`src/rtl/popcnt_decoder.sv`:
```
// Buffers 2-bit ones-count words in a small FIFO and replays each one as a
// three-beat serial thermometer code (a,b,c) over a valid/ready output.
module popcnt_decoder #(
  parameter int DEPTH = 4
) (
  input  logic                     clk,
  input  logic                     rst,
  input  logic                     in_valid,
  output logic                     in_ready,
  input  logic [1:0]               in_cnt,
  output logic                     out_valid,
  input  logic                     out_ready,
  output logic                     out_bit,
  output logic                     out_last,
  output logic [$clog2(DEPTH):0]   level
);

  localparam int AW = $clog2(DEPTH);
  localparam int LW = AW + 1;

  typedef enum logic [1:0] {IDLE, BIT0, BIT1, BIT2} state_t;

  state_t         state;
  logic [1:0]     mem [DEPTH];
  logic [AW-1:0]  wr_ptr;
  logic [AW-1:0]  rd_ptr;
  logic [2:0]     shreg;
  logic           push;
  logic           pop;
  logic           beat;

  // Thermometer code, MSB emitted first: 0->000, 1->100, 2->110, 3->111.
  function automatic logic [2:0] thermo(input logic [1:0] c);
    return {c != 2'd0, c[1], c == 2'd3};
  endfunction

  // Outputs are decoded straight from registered state; the reset gate keeps
  // them quiet during the cycle reset is first asserted.
  assign in_ready  = !rst && (level < LW'(DEPTH));
  assign out_valid = !rst && (state != IDLE);
  assign out_bit   = !rst && shreg[2];
  assign out_last  = !rst && (state == BIT2);

  assign beat = out_valid && out_ready;
  assign push = in_valid && in_ready;
  assign pop  = (level != '0) && ((state == IDLE) || ((state == BIT2) && beat));

  // NOTE: the storage array carries no reset; level and the pointers alone
  // define which entries are live, so resetting the data would only add cost.
  always_ff @(posedge clk) begin
    if (push) mem[wr_ptr] <= in_cnt;
  end

  // NOTE: all state uses non-blocking assignments so every register samples
  // the pre-edge values of the others, regardless of statement order.
  always_ff @(posedge clk) begin
    if (rst) begin
      state  <= IDLE;
      wr_ptr <= '0;
      rd_ptr <= '0;
      level  <= '0;
      shreg  <= '0;
    end else begin
      if (push) wr_ptr <= wr_ptr + 1'b1;
      if (pop)  rd_ptr <= rd_ptr + 1'b1;

      case ({push, pop})
        2'b10:   level <= level + 1'b1;
        2'b01:   level <= level - 1'b1;
        default: level <= level;
      endcase

      case (state)
        IDLE: begin
          if (pop) begin
            shreg <= thermo(mem[rd_ptr]);
            state <= BIT0;
          end
        end
        BIT0: begin
          if (beat) begin
            shreg <= shreg << 1;
            state <= BIT1;
          end
        end
        BIT1: begin
          if (beat) begin
            shreg <= shreg << 1;
            state <= BIT2;
          end
        end
        BIT2: begin
          // Chain straight into the next word when one is queued.
          if (beat) begin
            if (pop) begin
              shreg <= thermo(mem[rd_ptr]);
              state <= BIT0;
            end else begin
              shreg <= '0;
              state <= IDLE;
            end
          end
        end
        default: state <= IDLE;
      endcase
    end
  end

endmodule
```
`config.mk`:
```
export PLATFORM = asap7
export DESIGN_NAME = popcnt_decoder
export DESIGN_NICKNAME = d
export VERILOG_FILES = /design/src/rtl/popcnt_decoder.sv
export SDC_FILE = /design/constraint.sdc
export NUM_CORES = 1
export LEC_CHECK = 0
export BUFFER_PORTS_ARGS = -buffer_cell BUFx2_ASAP7_75t_R
export CORE_UTILIZATION = 48
export CORNER = TC
export DETAILED_ROUTE_END_ITERATION = 8
export PLACE_DENSITY = 0.76
export SYNTH_ARGS = -nofsm -noshare
export SYNTH_HDL_FRONTEND = slang
export SYNTH_SLANG_ARGS = --single-unit
```
`constraint.sdc`:
```
# times in ps, capacitances in fF
create_clock -name clk -period 285 [get_ports clk]
set_input_delay 14.25 -clock clk [delete_from_list [all_inputs] [get_ports clk]]
set_output_delay 14.25 -clock clk [all_outputs]
set_load 3 [all_outputs]
```
-- Word level (Yosys, flattened, before mapping)
Memory sizes are Yosys's and may differ from the RTL's. A register that Yosys moved wholly into a read port is not among the register bits.
Index checks and enable logic that the tools add are counted.
- register bits after elaboration: 12
- RAM bits: 8
- input port bits: 6
- output and inout port bits: 7
- word-level logic and storage cells: 56
- memories: 1
- add/sub/neg operators: 4
- magnitude comparators: 1
- equality and inequality tests: 11
- multiplexer cells: 16
- reductions and logical operators: 18
- memory list (name ; depth ; width ; read ports ; clocked after memory_dff ; wr ports ; line ; text):
    mem ; 4 ; 2 ; 1 ; 1 ; 1 ; 24 ; logic [1:0] mem [DEPTH];
- operators by type and width (kind ; count):
    two-way mux 2 bit ; 6
    two-way mux 3 bit ; 4
    case mux 3 bit (3 select lines) ; 1
    equality test 2 bit, second input constant ; 4
    logical AND 1 bit ; 8
    != test 2 bit, second input constant ; 4
    case mux 2 bit (4 select lines) ; 1
    case mux 3 bit (2 select lines) ; 1
    nonzero test 2 bit ; 3
    adder 2 x 1 -> 2 bit, second input constant ; 2
    equality test 2 x 1 -> 1 bit, second input constant ; 2
    AND reduction 4 bit ; 1
    adder 3 x 1 -> 3 bit, second input constant ; 1
    < comparator 3 bit, second input constant ; 1
    two-way mux 1 bit ; 3
    AND reduction 3 bit ; 1
    nonzero test 3 bit ; 1
    subtractor 3 x 1 -> 3 bit, second input constant ; 1
    logical NOT 2 bit ; 1
    != test 2 x 1 -> 1 bit, second input constant ; 1
    OR reduction 2 bit ; 1
    logical NOT 1 bit ; 1
    logical OR 1 bit ; 1

-- Logic depth before layout (Yosys ltp)
Gate-level depths: netlist of the first run.
- depth after elaboration: 9
- depth in mapped cells: 5
- depth with buffers taken out: 4

-- Worst setup path before layout of the first run
Ideal clock, no wire load.
- kind: reg-to-reg
- start: register state[0]
- end: register with a tool-made name
- library setup time: 20.3 ps
- arrival: 195.0 ps
- required time: 264.7 ps
- setup slack: 69.7 ps
- cell stages (with the launch flop): 6
- path buffers: 1
- clock period less this slack: 215.3 ps
- path through: DFFHQNx1 BUFx6f NAND2x1 OA31x2 OR3x1 AND3x1
- RTL lines (what ; line ; text):
    from (decl) ; 23 ; state_t state;
    from (signal assigned) ; 58 ; state <= IDLE;
    from (signal assigned) ; 77 ; state <= BIT0;
    from (signal assigned) ; 83 ; state <= BIT1;

-- Final worst setup path of the first run
- start: register state[1]
- end: output port out_valid
- cells in the longest elaborated chain, start to end: 2
- RTL lines (what ; line ; text):
    nonzero test 2 bit ; 40 ; assign out_valid = !rst && (state != IDLE);
    logical AND 1 bit ; 40 ;
    to (decl) ; 11 ; output logic out_valid,
No other way between the ends.

==> results_dict.tcl, run 1 <==
set metrics [dict create \
    crit_path_start "state[1]" \
    skew_ps 2.96 \
    postCtsResizedCells 0 \
    hold_path_startpoint "in_cnt[0]" \
    clk_latency_ps 49 \
    timing.hold.ws_ps 1.29 \
    rr_startpoint "state[1]" \
    stdcell_area_um2 20.6 \
    postCtsSetupRepairBufs 0 \
    layout-drive-gt1-share 0.386 \
    rsz0062_at_grt "no" \
    period_needed_ps 258 \
    num_antenna_cells 0 \
    vias 1281 \
    htreeDepth 1 \
    outcome "finished clean" \
    dr.pass1.iters 2 \
    yosys-top-cells-area "DFFHQNx1, NAND2x1, OA21x2" \
    ff2ff_setup_slack_ps 42 \
    grt_use_m4 0.0154 \
    crit_arrival_ps 244 \
    critPathMaxFanout 10 \
    ys_seq_area_frac 0.347 \
    synth_largest_area_cell "DFFHQNx1" \
    placed_area_um2 20.0 \
    ys_seq_elements 22 \
    gr-usage-m3 0.114 \
    syn_inst 144 \
    fin_tns_setup_ps 0 \
    routed_via_density 6.34 \
    yosys_most_used_dff "DFFHQNx1" \
    globalRouteTotalUtil 0.0581 \
    cts_tree "done" \
    grt_pass1_wl_um 506 \
    drc_errors 0 \
    rr_worst_depth 4 \
    holdCritPathClass "input port to flip-flop" \
    finalPower_mw 0.292 \
    postRouteAntennaNets 0 \
    drt-initial-drc-count 8 \
    area_growth_pct 11.4 \
    coreArea_um2 36.6 \
    synth_cell_types 34 \
    fin_crit_sh 0.906 \
    endpoint_kind "output port" \
    grt_pass1_vias 1227 \
    fmax_ghz 3.87 \
    critPathRequiredTime_ps 271 \
    avgSynthCellArea_um2 0.128 \
    fp.dieW_um 8.20 \
    grt_max_degree 14 \
    cap_violations 0 \
    wl_per_cell_um 1.47 \
    ioPinCount 13 \
    nNetsFinal 165 \
    dieArea_um2 67.3 \
    path_buf_inv 1 \
    synth_warnings 1 \
    grt-busiest-layer "M2" \
    dp_hpwl_um 226 \
    ir_drop_v 0.00389 \
    finalNonFillerCells 202 \
    tightest_slew_ps 91.5 \
    power.leakage_nw 17.0 \
    portBuffers 12 \
    slew_violations 0 \
    wl_um 297 \
    gr-total-overflow 0 \
    cp.depth 3 \
    finalHoldViolCount 0 \
    fp.dieH_um 8.20 \
    finalWeightedCongestion 0.472 \
    path_delay_family "flip-flops" \
    yosysTopAreaCellShare 0.347 \
    synthesis.area_um2 18.5 \
    start_kind "flip-flop" \
    hold_buffers 3 \
    async_flop_share 0 \
    setup_viol 0 \
    maxSlewHeadroom 0.714 \
    slowest_delay_ps 93 \
    row_count 22 \
    crit_path_cell_trace "NAND2x1 > AND2x2 > BUFx2" \
    global_route.usage.m2 0.133 \
    cts_buffers 3 \
    cts-root-buf "BUFx2" \
    syn_nets 150 \
    slowest_stage "DFFHQNx1" \
    numClockSinks 22 \
    critPathKind "flip-flop to output port" \
    critPathCapture "out_valid" \
    powerDensity_nw_per_um2 14200 \
    cts_max_path_buffers 2 \
    dp_cells 194 \
    path_clk_slew_ps 41 \
    initial_core_util 0.505 \
]
-- cell usage in the layout, fill, tap and decap left out, drive strengths merged, types with 6 or more instances in the layout --
master,netlist,layout
AND2,7,7
OR3,6,6
AO21,6,6
INV,18,19
AND3,6,6
OA21,12,12
BUF,9,22
OA211,8,8
NAND2,16,16
OR4,6,6
DFFHQN,22,22
-- where the power goes --
part           internal (mW)  switching, mW
clock                 0.0124         0.0297
combinational         0.0600         0.0496
sequential             0.121         0.0198
total                  0.193         0.0991
-- worst min path at each step --
stage	cells past startpoint	end	slack, ps
finish	3	mem[3][0]	1
global route	3	mem[0][0]	0.2
CTS	3	mem[3][1]	1
detailed placement	2	mem[3][1]	47
global placement	2	mem[0][1]	46
floorplan	1	mem[0][0]	25
-- state kept, by name, indices dropped and copies added, names as in the netlist, named ones only --
name and flops:
level 3, mem 8, rd_ptr 2, shreg 3, state 2, wr_ptr 2
-- area by class of cell --
class                   instances  area [um2]
flip-flops and latches         22        6.42
clock buffers                   3       0.219
inverters                      18       0.802
clock inverters                 1      0.0729
fillers                       180        16.0
repair buffers                 19        1.43
well taps                      44        1.28
multi-input cells              95        10.4
-- synth_stat cells (2+ instances only) --
cell / n
OA211x2: 8
OAI21x1: 3
BUFx3: 2
AO21x1: 5
AOI211x1: 3
AND3x1: 6
BUFx6f: 3
INVx1: 17
NOR2x1: 4
BUFx2: 4
AND2x2: 6
DFFHQNx1: 22
AOI221x1: 2
OA21x2: 12
AO32x1: 3
OR4x1: 6
AND5x1: 2
OR3x1: 6
NAND2x1: 15
-- kinds of logic (layout without fill, tap and decap cells) --
kind of cell,Yosys count,in the layout,synth area share
AO/OA/AOI/OAI,42,42,0.280
XOR/XNOR,2,2,0.0174
buffers and inverters,27,41,0.0923
flip-flops,22,22,0.347
AND/OR/NAND/NOR,51,51,0.263
-- layer usage --
metal | routed length [um] | vias up
M7 | 0 | -
M6 | 0 | 0
M5 | 9 | 0
M4 | 14 | 13
M3 | 145 | 37
M2 | 127 | 699
M1 | - | 532
-- tightest hold or removal path, delay by kind of cell --
family	cells	cell delay (ps)
AOI/OAI and AO/OA	1	24
buffers and inverters	2	35
-- per-stage QoR --
stage | util | setup slack [ps]
3_5_place_dp | 0.547 | 43.7
2_1_floorplan | - | 69.7
4_1_cts | 0.561 | 27.4
5_1_grt | 0.563 | 17.6
6_report | 0.563 | 26.9
3_3_place_gp | 0.547 | 48.7
(Power assumes the default switching activity.)
==> run 2: changes to the inputs <==
--- a/config.mk
+++ b/config.mk
@@ -6,10 +6,10 @@
 export NUM_CORES = 1
 export LEC_CHECK = 0
 export BUFFER_PORTS_ARGS = -buffer_cell BUFx2_ASAP7_75t_R
-export CORE_UTILIZATION = 48
+export CORE_UTILIZATION = 50
 export CORNER = TC
 export DETAILED_ROUTE_END_ITERATION = 8
-export PLACE_DENSITY = 0.76
+export PLACE_DENSITY = 0.79
 export SYNTH_ARGS = -nofsm -noshare
 export SYNTH_HDL_FRONTEND = slang
 export SYNTH_SLANG_ARGS = --single-unit
==> results_dict.tcl, run 2 (synthesized netlist as in run 1, its figures left out) <==
set metrics [dict create \
    outcome "finished clean" \
    portBuffers 12 \
    cts-root-buf "BUFx2" \
    fp.dieW_um 8.08 \
    final_cell_mix "DFFHQNx1, BUFx2, INVx1" \
    wl_per_cell_um 1.47 \
    postRouteAntennaNets 0 \
    ioPinCount 13 \
    dp_hpwl_um 219 \
    path_delay_family "flip-flops" \
    fp.dieH_um 8.08 \
    endpoint_kind "output port" \
    coreArea_um2 35.9 \
    cts_buffers 3 \
    nNetsFinal 164 \
    start_kind "flip-flop" \
    largest-register "mem" \
    slowest_stage "DFFHQNx1" \
    dr.pass1.iters 2 \
    maxSlewHeadroom 0.722 \
    cap_violations 0 \
    layout-drive-gt1-share 0.382 \
    postCtsSetupRepairBufs 0 \
    final_common_cell "DFFHQNx1" \
    tightest_slew_ps 89.1 \
    drc_errors 0 \
    period_needed_ps 256 \
    grt_pass1_wl_um 525 \
    postLayoutCoreUtil 0.571 \
    ir_drop_v 0.00404 \
    postCtsResizedCells 0 \
    vias 1286 \
    skew_ps 4.18 \
    cts_max_path_buffers 2 \
    timing.hold.ws_ps 1.64 \
    fmax_ghz 3.91 \
    cts_tree "done" \
    slowest_delay_ps 92 \
    powerDensity_nw_per_um2 14200 \
    holdCritPathClass "input port to flip-flop" \
    globalRouteTotalUtil 0.0605 \
    htreeDepth 1 \
    crit_arrival_ps 242 \
    setup_viol 0 \
    row_count 22 \
    fin_tns_setup_ps 0 \
    fin_crit_sh 0.898 \
    slew_violations 0 \
    crit_path_cell_trace "NAND2x1 > AND2x2 > BUFx2" \
    gr-total-overflow 0 \
    grt_max_degree 14 \
    reg_top3 "mem (8), level (3), shreg (3)" \
    path_buf_inv 1 \
    critPathKind "flip-flop to output port" \
    clk_latency_ps 49 \
    critPathMaxFanout 10 \
    largest_reg_flops 8 \
    num_antenna_cells 0 \
    drt-initial-drc-count 40 \
    finalHoldViolCount 0 \
    wl_um 296 \
    routed_via_density 6.40 \
    grt_pass1_vias 1236 \
    area_growth_pct 11.0 \
    critPathRequiredTime_ps 271 \
    path_clk_slew_ps 40 \
    finalWeightedCongestion 0.481 \
    numClockSinks 22 \
    rsz0062_at_grt "no" \
    hold_buffers 3 \
    initial_core_util 0.514 \
    dieArea_um2 65.3 \
    power.leakage_nw 16.9 \
]
## run 2: path summary, 6_finish.rpt
check,start,to,slack (ps),cells after the start
hold reg to reg,mem[2][1],mem[2][1],65,2
setup / recovery,state[1],out_valid,29,3
hold / removal,in_valid,level[2],2,4
setup reg to reg,state[1],flip-flop,41,4
## run 2: through the flow
stage | std cells | setup slack [ps] | cell area [um2] | total power [mW]
after CTS | 201 | 28.5 | 20.5 | 0.292
after detailed placement | 194 | 44.6 | 20.0 | 0.253
after global routing | 201 | 20.7 | 20.5 | 0.302
final | 201 | 29.2 | 20.5 | 0.292
after global placement | 194 | 48.8 | 20.0 | 0.251
after floorplan | 144 | 69.7 | 18.5 | 0.242
## run 2: worst register-to-register path: cells and delay by family (launching register included)
kind	cells	stage delay, ps
AOI/OAI and AO/OA	1	42
DFF	1	92
and+or+nand+nor	3	99
## run 2: layout make-up
| type | instances | area (um2) |
|---|---|---|
| Clock buffer | 3 | 0.219 |
| Clock inverter | 1 | 0.0729 |
| Fill cell | 197 | 15.4 |
| Inverter | 18 | 0.802 |
| Multi-Input combinational cell | 95 | 10.4 |
| Sequential cell | 22 | 6.42 |
| Tap cell | 44 | 1.28 |
| Timing Repair Buffer | 18 | 1.36 |
## run 2: routing by layer
metal / vias to the layer above / global-route usage / wire (um)
M5: 0 / 0.00793 / 2
M2: 694 / 0.132 / 120
M6: 0 / 0 / 0
M3: 53 / 0.128 / 154
M1: 530 / - / -
M7: - / 0 / 0
M4: 9 / 0.0245 / 17
## run 2: power by group
group | internal, mW | switching [mW]
clock network | 0.0124 | 0.0298
logic | 0.0598 | 0.0491
registers | 0.121 | 0.0203
